`config.mk`:
```
export PLATFORM = asap7
export DESIGN_NAME = sint32_seq_adder_ctrl
export DESIGN_NICKNAME = d
export VERILOG_FILES = /design/src/rtl/sint32_seq_adder_ctrl.sv
export SDC_FILE = /design/constraint.sdc
export NUM_CORES = 1
export LEC_CHECK = 0
export ABC_AREA = 0
export BUFFER_PORTS_ARGS = -buffer_cell BUFx4_ASAP7_75t_R
export CAP_MARGIN = 20
export CORE_MARGIN = 2.5
export CORE_UTILIZATION = 40
export CORNER = WC
export CTS_BUF_LIST = BUFx4_ASAP7_75t_R BUFx8_ASAP7_75t_R
export DETAILED_ROUTE_END_ITERATION = 6
export GPL_TIMING_DRIVEN = 0
export PLACE_DENSITY = 0.66
export SYNTH_ARGS = -nofsm -noshare
export SYNTH_HDL_FRONTEND = slang
export SYNTH_SLANG_ARGS = --single-unit
```
`constraint.sdc`:
```
# times in ps, capacitances in fF
create_clock -name clk -period 400 [get_ports clk]
set_input_delay 80 -clock clk [delete_from_list [all_inputs] [get_ports clk]]
set_output_delay 80 -clock clk [all_outputs]
set_load 5 [all_outputs]
```
`src/rtl/sint32_seq_adder_ctrl.sv`:
```
// Sequencer that builds a 32-bit add from three passes (LO, HI, FIX) through one
// registered 16-bit adder. Optional macro SINT32_SEQ_SKIP_FIX_EN drops FIX when c_lo==0.
module sint32_seq_adder_ctrl #(
  parameter int ADDER_LAT = 1
) (
  input  logic        clk,
  input  logic        rstn,
  input  logic        in_valid,
  output logic        in_ready,
  input  logic [31:0] in_A,
  input  logic [31:0] in_B,
  output logic [15:0] add_A,
  output logic [15:0] add_B,
  input  logic [15:0] add_C,
  input  logic        add_Cout,
  output logic        out_valid,
  input  logic        out_ready,
  output logic [31:0] out_sum,
  output logic        out_cout,
  output logic        out_ovf
);

  localparam int CNT_W = 3;

  typedef enum logic [2:0] {
    S_IDLE,
    S_LO,
    S_HI,
    S_FIX,
    S_DONE
  } state_t;

  state_t             state_q, state_d;
  logic [CNT_W-1:0]   cnt_q, cnt_d;
  logic [15:0]        a_hi_q, a_hi_d;
  logic [15:0]        b_hi_q, b_hi_d;
  logic [15:0]        add_a_q, add_a_d;
  logic [15:0]        add_b_q, add_b_d;
  logic [15:0]        lo_sum_q, lo_sum_d;
  logic               c_lo_q, c_lo_d;
  logic               c_hi_q, c_hi_d;
  logic               out_valid_q, out_valid_d;
  logic [31:0]        out_sum_q, out_sum_d;
  logic               out_cout_q, out_cout_d;
  logic               out_ovf_q, out_ovf_d;

  logic               pass_done;
  logic               ovf_calc;

  // The adder result is sampled on the edge closing the (ADDER_LAT+1)th cycle of a pass.
  assign pass_done = (cnt_q == CNT_W'(ADDER_LAT));

  // Whichever pass produces the upper half, add_C is that half of the final sum.
  assign ovf_calc  = (a_hi_q[15] == b_hi_q[15]) && (add_C[15] != a_hi_q[15]);

  assign in_ready  = rstn && (state_q == S_IDLE);
  assign add_A     = add_a_q;
  assign add_B     = add_b_q;
  assign out_valid = out_valid_q;
  assign out_sum   = out_sum_q;
  assign out_cout  = out_cout_q;
  assign out_ovf   = out_ovf_q;

  always_ff @(posedge clk or negedge rstn) begin
    if (!rstn) begin
      state_q     <= S_IDLE;
      cnt_q       <= '0;
      a_hi_q      <= '0;
      b_hi_q      <= '0;
      add_a_q     <= '0;
      add_b_q     <= '0;
      lo_sum_q    <= '0;
      c_lo_q      <= 1'b0;
      c_hi_q      <= 1'b0;
      out_valid_q <= 1'b0;
      out_sum_q   <= '0;
      out_cout_q  <= 1'b0;
      out_ovf_q   <= 1'b0;
    end else begin
      state_q     <= state_d;
      cnt_q       <= cnt_d;
      a_hi_q      <= a_hi_d;
      b_hi_q      <= b_hi_d;
      add_a_q     <= add_a_d;
      add_b_q     <= add_b_d;
      lo_sum_q    <= lo_sum_d;
      c_lo_q      <= c_lo_d;
      c_hi_q      <= c_hi_d;
      out_valid_q <= out_valid_d;
      out_sum_q   <= out_sum_d;
      out_cout_q  <= out_cout_d;
      out_ovf_q   <= out_ovf_d;
    end
  end

  always_comb begin
    state_d     = state_q;
    cnt_d       = cnt_q;
    a_hi_d      = a_hi_q;
    b_hi_d      = b_hi_q;
    add_a_d     = add_a_q;
    add_b_d     = add_b_q;
    lo_sum_d    = lo_sum_q;
    c_lo_d      = c_lo_q;
    c_hi_d      = c_hi_q;
    out_valid_d = out_valid_q;
    out_sum_d   = out_sum_q;
    out_cout_d  = out_cout_q;
    out_ovf_d   = out_ovf_q;

    unique case (state_q)
      S_IDLE: begin
        cnt_d = '0;
        if (in_valid && in_ready) begin
          a_hi_d  = in_A[31:16];
          b_hi_d  = in_B[31:16];
          add_a_d = in_A[15:0];
          add_b_d = in_B[15:0];
          state_d = S_LO;
        end
      end

      S_LO: begin
        cnt_d = cnt_q + 1'b1;
        if (pass_done) begin
          lo_sum_d = add_C;
          c_lo_d   = add_Cout;
          add_a_d  = a_hi_q;
          add_b_d  = b_hi_q;
          cnt_d    = '0;
          state_d  = S_HI;
        end
      end

      S_HI: begin
        cnt_d = cnt_q + 1'b1;
        if (pass_done) begin
          c_hi_d = add_Cout;
          cnt_d  = '0;
`ifdef SINT32_SEQ_SKIP_FIX_EN
          if (!c_lo_q) begin
            out_sum_d   = {add_C, lo_sum_q};
            out_cout_d  = add_Cout;
            out_ovf_d   = ovf_calc;
            out_valid_d = 1'b1;
            add_a_d     = '0;
            add_b_d     = '0;
            state_d     = S_DONE;
          end else begin
            add_a_d = add_C;
            add_b_d = {15'b0, c_lo_q};
            state_d = S_FIX;
          end
`else
          // Propagate the low-half carry into the upper half with a second pass.
          add_a_d = add_C;
          add_b_d = {15'b0, c_lo_q};
          state_d = S_FIX;
`endif
        end
      end

      S_FIX: begin
        cnt_d = cnt_q + 1'b1;
        if (pass_done) begin
          out_sum_d   = {add_C, lo_sum_q};
          // HI and FIX carries are mutually exclusive, so OR is the true carry.
          out_cout_d  = c_hi_q | add_Cout;
          out_ovf_d   = ovf_calc;
          out_valid_d = 1'b1;
          add_a_d     = '0;
          add_b_d     = '0;
          cnt_d       = '0;
          state_d     = S_DONE;
        end
      end

      S_DONE: begin
        cnt_d = '0;
        if (out_ready) begin
          out_valid_d = 1'b0;
          state_d     = S_IDLE;
        end
      end

      default: begin
        cnt_d   = '0;
        state_d = S_IDLE;
      end
    endcase
  end

endmodule

```
==> results by stage, run 1 <==
Flow run:
- The max-cap violation count is 0.

Final layout:
- The multi-input logic area is 31.2 sq um.
- From synthesis to final layout, the design area changed by 42.1%.
- Across the whole layout, storage elements account for 46.6 sq um.
- The post-layout net count is 1,021.
- The share of final-layout standard cells stronger than drive strength 1 is 38.3%.
- The total of fill cells in the finished design is 1,118.
- The count of inserted antenna diode cells is 0.

Min path:
- The worst hold-check path type is in2reg.
- The startpoint of the worst hold path is in_A[16].
- The terminating pin of the worst hold path is a_hi_q[0].
- Counting instances, the worst hold path has a depth of 2.

Critical path:
- The setup slack on the worst flop-to-flop path is -35 ps.
- The worst register-to-register path ends at add_B[4].
- STA classifies the critical path endpoint as a flip-flop.
- The number of cells traversed by the worst register-to-register path is 9.
- The critical path in this run is classified as reg2reg.
- At the worst endpoint, the arrival time is 515 ps.
- At the worst endpoint, the required time is 481 ps.
- The maximum fanout along the worst path is 7.
- STA classifies the critical path startpoint as a flip-flop.
- The reg-to-reg critical path startpoint is state_q[0].

Clock network:
- Clock latency on the worst-skew pair, taken at its later pin, is 112 ps.
- The CTS H-tree depth is 4.
- The clock root buffer master is BUFx4_ASAP7_75t_R.
- The clock tree from TritonCTS is built.
- The clock-pin transition on the worst setup and hold timing paths is 24 ps.
- The longest clock path from root to sink contains 2 buffers.
- The number of CTS-inserted buffers is 17.
- The clock drives 123 sinks.

Pwr:
- Dividing total power by cell area gives a power density of 16,100 mW/mm^2.
- The net switching power is 722 uW.
- The worst ir drop on vdd is 0.00555 V.
- The leakage power figure is 1.26 uW.
- Per report_power, the clock group accounts for 12.6% of the total.
- In this run switching power makes up 36.9% of total power.
- The fraction of power consumed by sequential logic is 30.3%.
- The fraction of power consumed by combinational cells is 57.1%.
- Internal power comes to 1230 uW.

Timing:
- The worst path uses 109% of the clock period.
- In the post-route analysis, the smallest setup slack over all paths is -34.6 ps.
- Setup repair after global routing could not meet its margin everywhere.
- The clock tree skew after final layout is 7.48 ps.
- At the pin with the least slew margin, the transition time is 135 ps.
- The relative slew slack is 58.0%.
- The number of max-slew violations in the final report was 0.
- The clock period minus final worst setup slack is 435 ps.
- The final worst hold slack is 9.74 ps.
- Setup violations remaining at the end of the flow were counted as 34.
- Timing would allow up to 2300 MHz.
- The number of hold violations in the final report is 0.

Placed design:
- Detailed placement ended at an HPWL of 1730 um.
- During placement, the flow inserted port buffers numbering 152.
- The final weighted congestion in routability-driven placement is 0.524.
- OpenSTA, run right after detailed placement, puts the worst setup slack at -108 ps.

Routing:
- The number of vias per cell is 6.25.
- The residual DRC count is 0.
- The detailed router finished its first iteration with 167 violations.
- The vias after detailed routing is 6,583.
- The count of nets left with antenna violations once routing finished came out at 0.
- The average wire length per cell after detail routing is 2.20 um.
- The first detailed-routing pass took 4 iterations.
- The detailed-route wire length is 2320 um.

Synthesis:
- Synthesis produced a netlist whose cell count is 585.
- By instance count, the leading cell after synthesis is DFFASRHQNx1_ASAP7_75t_R.
- The part of the Yosys area used for sequential elements is 54.4%.
- A synthesized cell averages 0.146 sq um.
- The number of unique standard cell types used by synthesis is 25.
- The largest area contributor in the synthesized netlist is DFFASRHQNx1_ASAP7_75t_R.
- The synthesized design devotes to its leading area cell type 54.4% of total area.
- After synthesis, the most frequently instantiated cells are DFFASRHQNx1_ASAP7_75t_R (123), INVx1_ASAP7_75t_R (108), AO21x1_ASAP7_75t_R (70).
- For this run, the number of Yosys warnings is 1.
- The share of flip-flops with an asynchronous set or reset after synthesis is 100%.
- The mapped netlist covers 85.7 sq um.
- After synthesis the netlist holds a flip-flop and latch count of 123.
- Sorting the synthesized cells by area gives the leading types as DFFASRHQNx1_ASAP7_75t_R (54%), AO21x1_ASAP7_75t_R (7.1%), OA21x2_ASAP7_75t_R (5.8%).
- For this run, the leading register cell type out of synthesis is DFFASRHQNx1_ASAP7_75t_R.

Global routing:
- The largest net degree at the start of global routing is 56.
- Across every metal layer, demand over resource in global routing totals 7.09%.
- Summed over all layers, the global routing overflow is 0.
- The via count of the first global-routing pass is 5,902.
- The first global-routing pass estimated 3400 um of wire.

Die:
- The die is 19.6 um wide.
- The initial core utilization is 41.1%.
- The total die area is 385 sq um.
- 153 I/O pins were placed.
- The core region is 209 sq um.
- The number of standard-cell rows in the floorplan is 53.
- The die is 19.6 um tall.

Status:
- The checks that failed: setup timing.
- The flow ran to the end, but the final reports show violations.
## critical path, stage by stage (launching register included)
cell and delay (ps):
DFFASRHQNx1_ASAP7_75t_R 97, BUFx3_ASAP7_75t_R 37, BUFx6f_ASAP7_75t_R 28, NAND2x2_ASAP7_75t_R 15, AND2x4_ASAP7_75t_R 31, AO21x2_ASAP7_75t_R 45, BUFx6f_ASAP7_75t_R 39, BUFx4_ASAP7_75t_R 53
NAND2x1_ASAP7_75t_R 19, OA21x2_ASAP7_75t_R 35
## timing repair
action / 4_1_cts / 5_1_grt
pin swaps: 1 / 8
setup buffers: 14 / 16
hold buffers: 2 / 23
hold endpoints to repair: 20 / 24
cloned: 1 / 4
endpoints found under the setup margin: 76 / 105
## per-stage QoR
step           cells  util (%)  total power (uW)  cell area (sq um)  TNS, ps
3_5_place_dp     967      53.0              1590                111    -6205
6_report        1054      58.3              1960                122     -544
2_1_floorplan    707         -              1330               91.0        0
4_1_cts         1014      56.2              1880                117    -1173
5_1_grt         1054      58.3              2030                122     -857
3_3_place_gp     965      52.5              1580                110   -12715
## layout make-up
class | count | share of cell area, %
Multi-Input combinational cell | 316 | 25.6
Inverter | 108 | 3.90
Sequential cell | 123 | 38.3
Tie cell | 123 | 4.42
Buffer | 33 | 3.70
Clock buffer | 23 | 3.01
Timing Repair Buffer | 214 | 18.1
Clock inverter | 8 | 0.443
Tap cell | 106 | 2.54
## how the worst max path moves through the flow
stage | end | startpoint | cells past startpoint | slack (ps)
floorplan | in_ready | state_q[2] | 4 | 7
global placement | add_A[11] | rstn | 8 | -198
detailed placement | add_B[4] | rstn | 9 | -108
CTS | in_ready | state_q[0] | 6 | -63
global route | in_ready | state_q[0] | 4 | -50
finish | add_B[4] | state_q[0] | 9 | -35
## power by group through the flow
stage	Clock (uW)	Sequential, uW	Combinational [uW]
2_1_floorplan	0	587	745
3_3_place_gp	0	598	981
3_5_place_dp	0	598	987
4_1_cts	250	592	1040
5_1_grt	260	601	1170
6_report	247	592	1120
## layer usage
layer  vias up  wire (um)  track usage (%)
M1        2490          -                -
M2        3551        818             14.5
M3         441       1010             12.3
M4         101        336             5.28
M5           0        150             3.21
M6           0          0                0
M7           -          0                0
## kinds of logic after synthesis
group	Yosys count	synth area share (%)
flops	123	54.4
simple gates	144	14.9
buf+inv	145	9.80
compound gates	171	20.6
other cells	1	0.0511
xor+xnor	1	0.187
## flip-flops by register name (all words and copies together), names as in the netlist, 3 cells and up
signal / count
add_A: 16
out_sum: 32
cnt_q: 3
a_hi_q: 16
lo_sum_q: 16
b_hi_q: 16
state_q: 3
add_B: 16
## placed cells by master (no fill, tap or decap), drive strengths merged
cell and instances:
NAND2 53, AOI21 1, NOR2 49, OA211 1, DFFASRHQN 123, OA21 49
XOR2 1, AO21 70, AO22 2, TIEHI 123, OR3 7, AND2 24
AO32 33, INV 116, OR4 2, BUF 270, AND3 7, AO221 15
AND4 2
(Power assumes the default switching activity.)
==> inputs of run 2 (changes only) <==
CAP_MARGIN = unset   (was 20)
RECOVER_POWER = 25   (was unset)
SKIP_CTS_REPAIR_TIMING = 1   (was unset)
==> results by stage, run 2 (synthesis results as in run 1) <==
Pwr:
- The leakage power figure is 1.24 uW.
- The areal power density over the cells is 15,700 mW/mm^2.
- Power comes to 1890 uW.
- The worst-case IR drop observed on VDD is 0.00455 V.

Routing:
- After detailed routing, the total wire length is 2310 um.
- The residual DRC count is 0.
- The vias after detailed routing is 6,588.
- Once detail routing completed, the nets flagged for antenna violations numbered 0.
- Using the TritonRoute via totals, the vias-per-cell ratio works out to 6.27.
- The first detailed-routing pass took 4 iterations.
- The average wire length per cell after detail routing is 2.20 um.
- For this block, the initial DRC count from the detailed router was 143.

Timing:
- The number of max-slew violations in the final report is 0.
- In this run the tightest slew margin relative to its limit is 60.5%.
- The number of setup violations in the final report is 35.
- The number of hold violations in the final report came to 0.
- The highest attainable clock frequency is 2100 MHz.
- For the final database, setup skew stands at 7.42 ps.
- The worst path uses 119% of the clock period.
- The post-layout worst setup margin is -76.6 ps.
- The clock period minus final worst setup slack is 477 ps.
- At the pin with the least slew margin, the transition time is 126 ps.
- Setup repair after global routing could not meet its margin everywhere.

Final layout:
- The post-route non-filler standard cell count is 1,051.
- The finished cells cover 120 sq um.
- The total of fill cells in the finished design is 1,124.
- 0 antenna diodes ended up in the layout.
- The share of final-layout standard cells stronger than drive strength 1 is 37.6%.
- The flip-flop count of the largest register after layout is 32.
- Summing all multi-input logic gate instances after layout gives 30.7 sq um.
- Across the whole layout, storage elements account for 46.6 sq um.
- The signed area change from the synthesized netlist to the final layout is 40.4%.
- In the layout the commonest cells are BUFx4_ASAP7_75t_R (155), DFFASRHQNx1_ASAP7_75t_R (123), TIEHIx1_ASAP7_75t_R (123), INVx1_ASAP7_75t_R (108), AO21x1_ASAP7_75t_R (69).
- Leaving out fill and tap cells, the most frequent cell in the layout is BUFx4_ASAP7_75t_R.
- The post-layout net count is 1,018.

Critical path:
- The type of the setup path with the least slack is reg2out.
- The critical path goes through AND2x4 > BUFx12f > BUFx12f > AND3x2 > BUFx6f.
- Data on the critical path arrives at its endpoint at 397 ps.
- For this run, the slowest stage of the critical path takes 117 ps.
- The endpoint type of the worst setup path is an output pin.
- The startpoint class of the critical path is a flip-flop.
- The critical path required time is 320 ps.
- The highest-delay cell along the critical path is DFFASRHQNx1_ASAP7_75t_R.
- The cell seen most often among critical-path stages is BUFx12f_ASAP7_75t_R.
- In this run the worst path has a maximum fanout of 10.

Placed design:
- The final weighted congestion in routability-driven placement is 0.524.
- Once placement completed, the tool counted placed cells totaling 967.
- Port buffering added 152 buffers.
- The HPWL reported at the end of detailed placement is 1730 um.
- After detailed placement, the total cell area comes to 111 sq um.

Flow run:
- The max-cap violation count is 0.

Status:
- The flow ran to the end, but the final reports show violations.
- The final reports fail on setup timing.

Clock network:
- The cell sitting at the root of the clock tree is a BUFx4_ASAP7_75t_R.
- The maximum root-to-sink buffer count is 2.
- The clock tree from TritonCTS is built.
- The H-tree was split into 4 levels.
- Clock-pin slew was measured on the worst setup and hold paths at 24 ps.
- The clock drives 123 sinks.
- The clock latency on the worst-skew pair is 112 ps.
- Counting the buffers created by CTS gives 17.

Global routing:
- The first global-routing pass estimated 3330 um of wire.
- The via count of the first global-routing pass is 5,799.
- The largest net degree at the start of global routing is 56.
- The global-route total usage across every layer is 6.93%.
- For this run the aggregate overflow at the end of global routing stands at 0.

Die:
- The area inside the core boundary is 209 sq um.
- The number of standard-cell rows in the floorplan is 53.
- During I/O placement, the number of pins put on the boundary was 153.
- The die height is 19.6 um.
- The die covers 385 sq um.
- The die is 19.6 um wide.
- Once the floorplan was initialized, standard cells occupied 41.1% of the core.

Min path:
- The min-delay analysis places its worst path in the category in2reg.
==> run 2: cell count changes in the layout (fill, tap and decap cells not counted), sizes merged <==
cell / delta
BUF: -3
==> run 2: path summary, 6_finish.rpt <==
check | to | slack (ps) | cells after the start | from
max | in_ready | -77 | 5 | state_q[1]
min | a_hi_q[0] | 10 | 2 | in_A[16]
max reg2reg | add_A[8] | -55 | 8 | state_q[1]
min reg2reg | out_ovf | 84 | 1 | out_ovf
max in group asynchronous | add_B[12] | 302 | 3 | rstn
min in group asynchronous | out_cout | 24 | 3 | rstn
==> run 2: worst max-delay path: cells and delay by family, from the launching register on <==
family                 cells  cell delay [ps]
buffers and inverters      3               82
flip-flops                 1              117
AND/OR/NAND/NOR            2               81
==> run 2: layout make-up <==
cell class	count	area share [%]
sequential	123	38.8
timing repair buffer	207	17.0
inverter	108	3.93
tap	106	2.57
tie	123	4.47
clock buffer	23	3.04
buffer	37	4.32
multi-input combinational	316	25.5
clock inverter	8	0.449
==> run 2: report_power, final <==
part           internal (uW)  leakage [uW]  total [uW]  switching (uW)
clock                    141        0.0751         247             105
combinational            536         0.870        1050             509
sequential               503         0.294         593            89.4
==> run 2: per-layer routing <==
layer / global-route usage [%] / wire [um]
M2: 14.3 / 817
M3: 11.8 / 1010
M4: 5.26 / 339
M5: 3.17 / 148
M6: 0 / 0
M7: 0 / 0
==> run 2: metrics by stage <==
step                      util (%)  hold slack (ps)  setup slack, ps  TNS [ps]
after floorplan                  -             51.8             6.61         0
after global placement        52.5             83.9             -198    -12715
after detailed placement      53.0             78.2             -108     -6205
after CTS                     55.0            -42.4             -187     -1330
after global routing          57.6            0.302            -94.9     -2134
final                         57.6             10.1            -76.6     -1622
==> inputs of run 3 (changes only) <==
GPL_TIMING_DRIVEN = unset   (was 0)
==> results by stage, run 3 (synthesis results as in run 1) <==
Routing:
- The average wire length per cell after detail routing is 2.26 um.
- The first detailed-routing pass ran for 4 iterations.
- The vias after detailed routing is 6,455.
- The number of vias per cell is 6.42.
- In the routed design, unresolved DRC markers number 0.
- The detailed-route wire length is 2280 um.
- The detailed router's first-iteration violation count is 186.
- Once detail routing completed, the nets flagged for antenna violations numbered 0.

Die:
- The die boundary width is 19.6 um.
- In this run the standard cell core region covers 209 sq um.
- The number of standard-cell rows in the floorplan is 53.
- The initial core utilization is 41.1%.
- The total die area is 385 sq um.
- From bottom edge to top edge, the die measures 19.6 um.
- The number of top-level pins is 153.

Critical path:
- The reg-to-reg critical path startpoint is state_q[2].
- The endpoint of the worst setup timing path is in_ready.
- Counting cells, the worst reg-to-reg path comes to 6.
- The most critical setup path has its startpoint at state_q[0].
- The startpoint class of the critical path is a flip-flop.
- In this run the critical register-to-register path is captured at add_B[12].
- The setup slack on the worst flop-to-flop path is -12 ps.
- Along the worst path, the maximum fanout reaches 7.
- The type of the setup path with the least slack is reg2out.
- For the worst setup path, the data arrival time is 335 ps.
- Data on the critical path is required at its endpoint by 320 ps.
- The endpoint type of the worst setup path is an output pin.

Global routing:
- The wire length of the first global-routing pass is 3340 um.
- The via count of the first global-routing pass was 5,846.
- Global routing finished with a remaining overflow of 0.
- Entering global routing, the biggest net connects 79 pins.
- The global-route total usage across every layer is 6.79%.

Clock network:
- TritonCTS built the clock tree.
- Clock tree synthesis inserted a total of 17 buffers.
- The maximum root-to-sink buffer count is 2.
- For this design, the sink count on the clock tree is 123.
- The tree is rooted in a BUFx4_ASAP7_75t_R.
- The CTS H-tree depth is 4.
- Clock-pin slew was measured on the worst setup and hold paths at 23 ps.
- The later pin in the worst-skew pair is clocked with a latency of 112 ps.

Timing:
- The relative slew slack is -64.3%.
- Setup violations remaining at the end of the flow were counted as 25.
- The final critical-path share of the clock period is 104%.
- The number of max-slew violations in the final report is 79.
- The clock tree skew after final layout is 7.23 ps.
- Final hold analysis gives a worst-case slack of 9.52 ps.
- For the pin with the worst max-slew slack, the measured transition is 526 ps.
- Timing would allow up to 2410 MHz.
- The number of hold violations in the final report is 0.
- The worst path in the final design needs a cycle of 415 ps, including I/O delays and setup.
- Setup repair after global routing could not meet its margin everywhere.
- Once routing completed, OpenROAD measured the worst setup slack at -15.0 ps.

Final layout:
- Leaving out fill and tap cells, the most frequent cell in the layout is BUFx4_ASAP7_75t_R.
- After routing the design area is 115 sq um.
- Leaving out fill and tap cells, the most frequent cells in the layout are BUFx4_ASAP7_75t_R (156), DFFASRHQNx1_ASAP7_75t_R (123), TIEHIx1_ASAP7_75t_R (123), INVx1_ASAP7_75t_R (108), AO21x1_ASAP7_75t_R (70).
- The share of final-layout standard cells stronger than drive strength 1 is 34.1%.
- After filler insertion, the fill cell instance count of the layout stands at 1,122.
- The sequential cells in the finished layout cover a total of 46.6 sq um.
- The register with the most flip-flops in the layout has 32 of them.
- The signed area change from the synthesized netlist to the final layout is 34.4%.
- The count of inserted antenna diode cells is 0.
- The multi-input logic area is 30.9 sq um.
- The post-layout net count is 973.

Pwr:
- IR analysis of the VDD net gives a maximum drop of 0.00467 V.
- The design internal power is 1170 uW.
- The leakage power figure is 1.11 uW.
- The total power is 1870 uW.
- The part of the power in the clock network is 13.3%.
- Per report_power, the combinational group accounts for 55.0% of the total.
- In this run, flip-flops and latches consume 31.7% of the power.
- The areal power density over the cells is 16,200 mW/mm^2.
- The analysis attributes to net switching a power of 704 uW.
- The switching power as a share of total power is 37.6%.

Status:
- The checks that failed: slew limit, setup timing.
- The run finished, with violations left.

Placed design:
- The number of port buffers is 152.
- The total cell area at the placement stage is 109 sq um.
- After legalization and detailed placement, the total HPWL measured 1720 um.
- The final weighted congestion in routability-driven placement is 0.548.

Min path:
- The tightest min-delay check is of the in2reg type.

Flow run:
- Max-cap violations in this run came to 0.
run 3: stage by stage:
stage / utilization (%) / TNS, ps / std cells / worst slack (ps)
floorplan: - / 0 / 707 / 6.61
global placement: 52.1 / 0 / 958 / 13.9
detailed placement: 52.1 / 0 / 958 / 5.46
CTS: 54.2 / -43.4 / 989 / -43.4
global route: 55.2 / -505 / 1006 / -30.8
finish: 55.2 / -167 / 1006 / -15.0
run 3: how the worst min path moves through the flow:
| stage | start | endpoint | slack [ps] | cells after the start |
|---|---|---|---|---|
| floorplan | rstn | a_hi_q[0] | 52 | 0 |
| finish | in_B[18] | b_hi_q[2] | 10 | 2 |
| global route | in_B[18] | b_hi_q[2] | 0.3 | 2 |
| detailed placement | out_ovf | out_ovf | 86 | 1 |
| global placement | out_ovf | out_ovf | 84 | 1 |
| CTS | out_ready | state_q[2] | 5 | 3 |
run 3: cell type report:
type / count / share of cell area [%]
tie cells: 123 / 4.67
clock inverters: 8 / 0.456
multi-input cells: 318 / 26.8
clock buffers: 23 / 3.24
flip-flops and latches: 123 / 40.5
repair buffers: 197 / 17.5
well taps: 106 / 2.68
inverters: 108 / 4.10
run 3: power groups by stage:
| stage | clock (uW) | combinational [uW] | sequential [uW] |
|---|---|---|---|
| after CTS | 251 | 966 | 594 |
| after global routing | 260 | 1080 | 602 |
| after floorplan | 0 | 745 | 587 |
| after detailed placement | 0 | 962 | 599 |
| after global placement | 0 | 950 | 597 |
| final | 248 | 1030 | 594 |
run 3: per-layer routing:
metal	vias to the layer above	wire length, um	track usage (%)
M3	499	1020	11.9
M2	3470	775	14.4
M4	89	356	4.53
M7	-	0	0
M6	0	0	0
M5	0	131	2.85
M1	2397	-	-
run 3: worst max-delay path, stage by stage (launching register included):
cell                     delay, ps
DFFASRHQNx1_ASAP7_75t_R        102
AND2x4_ASAP7_75t_R              43
AND3x2_ASAP7_75t_R              47
BUFx6f_ASAP7_75t_R              31
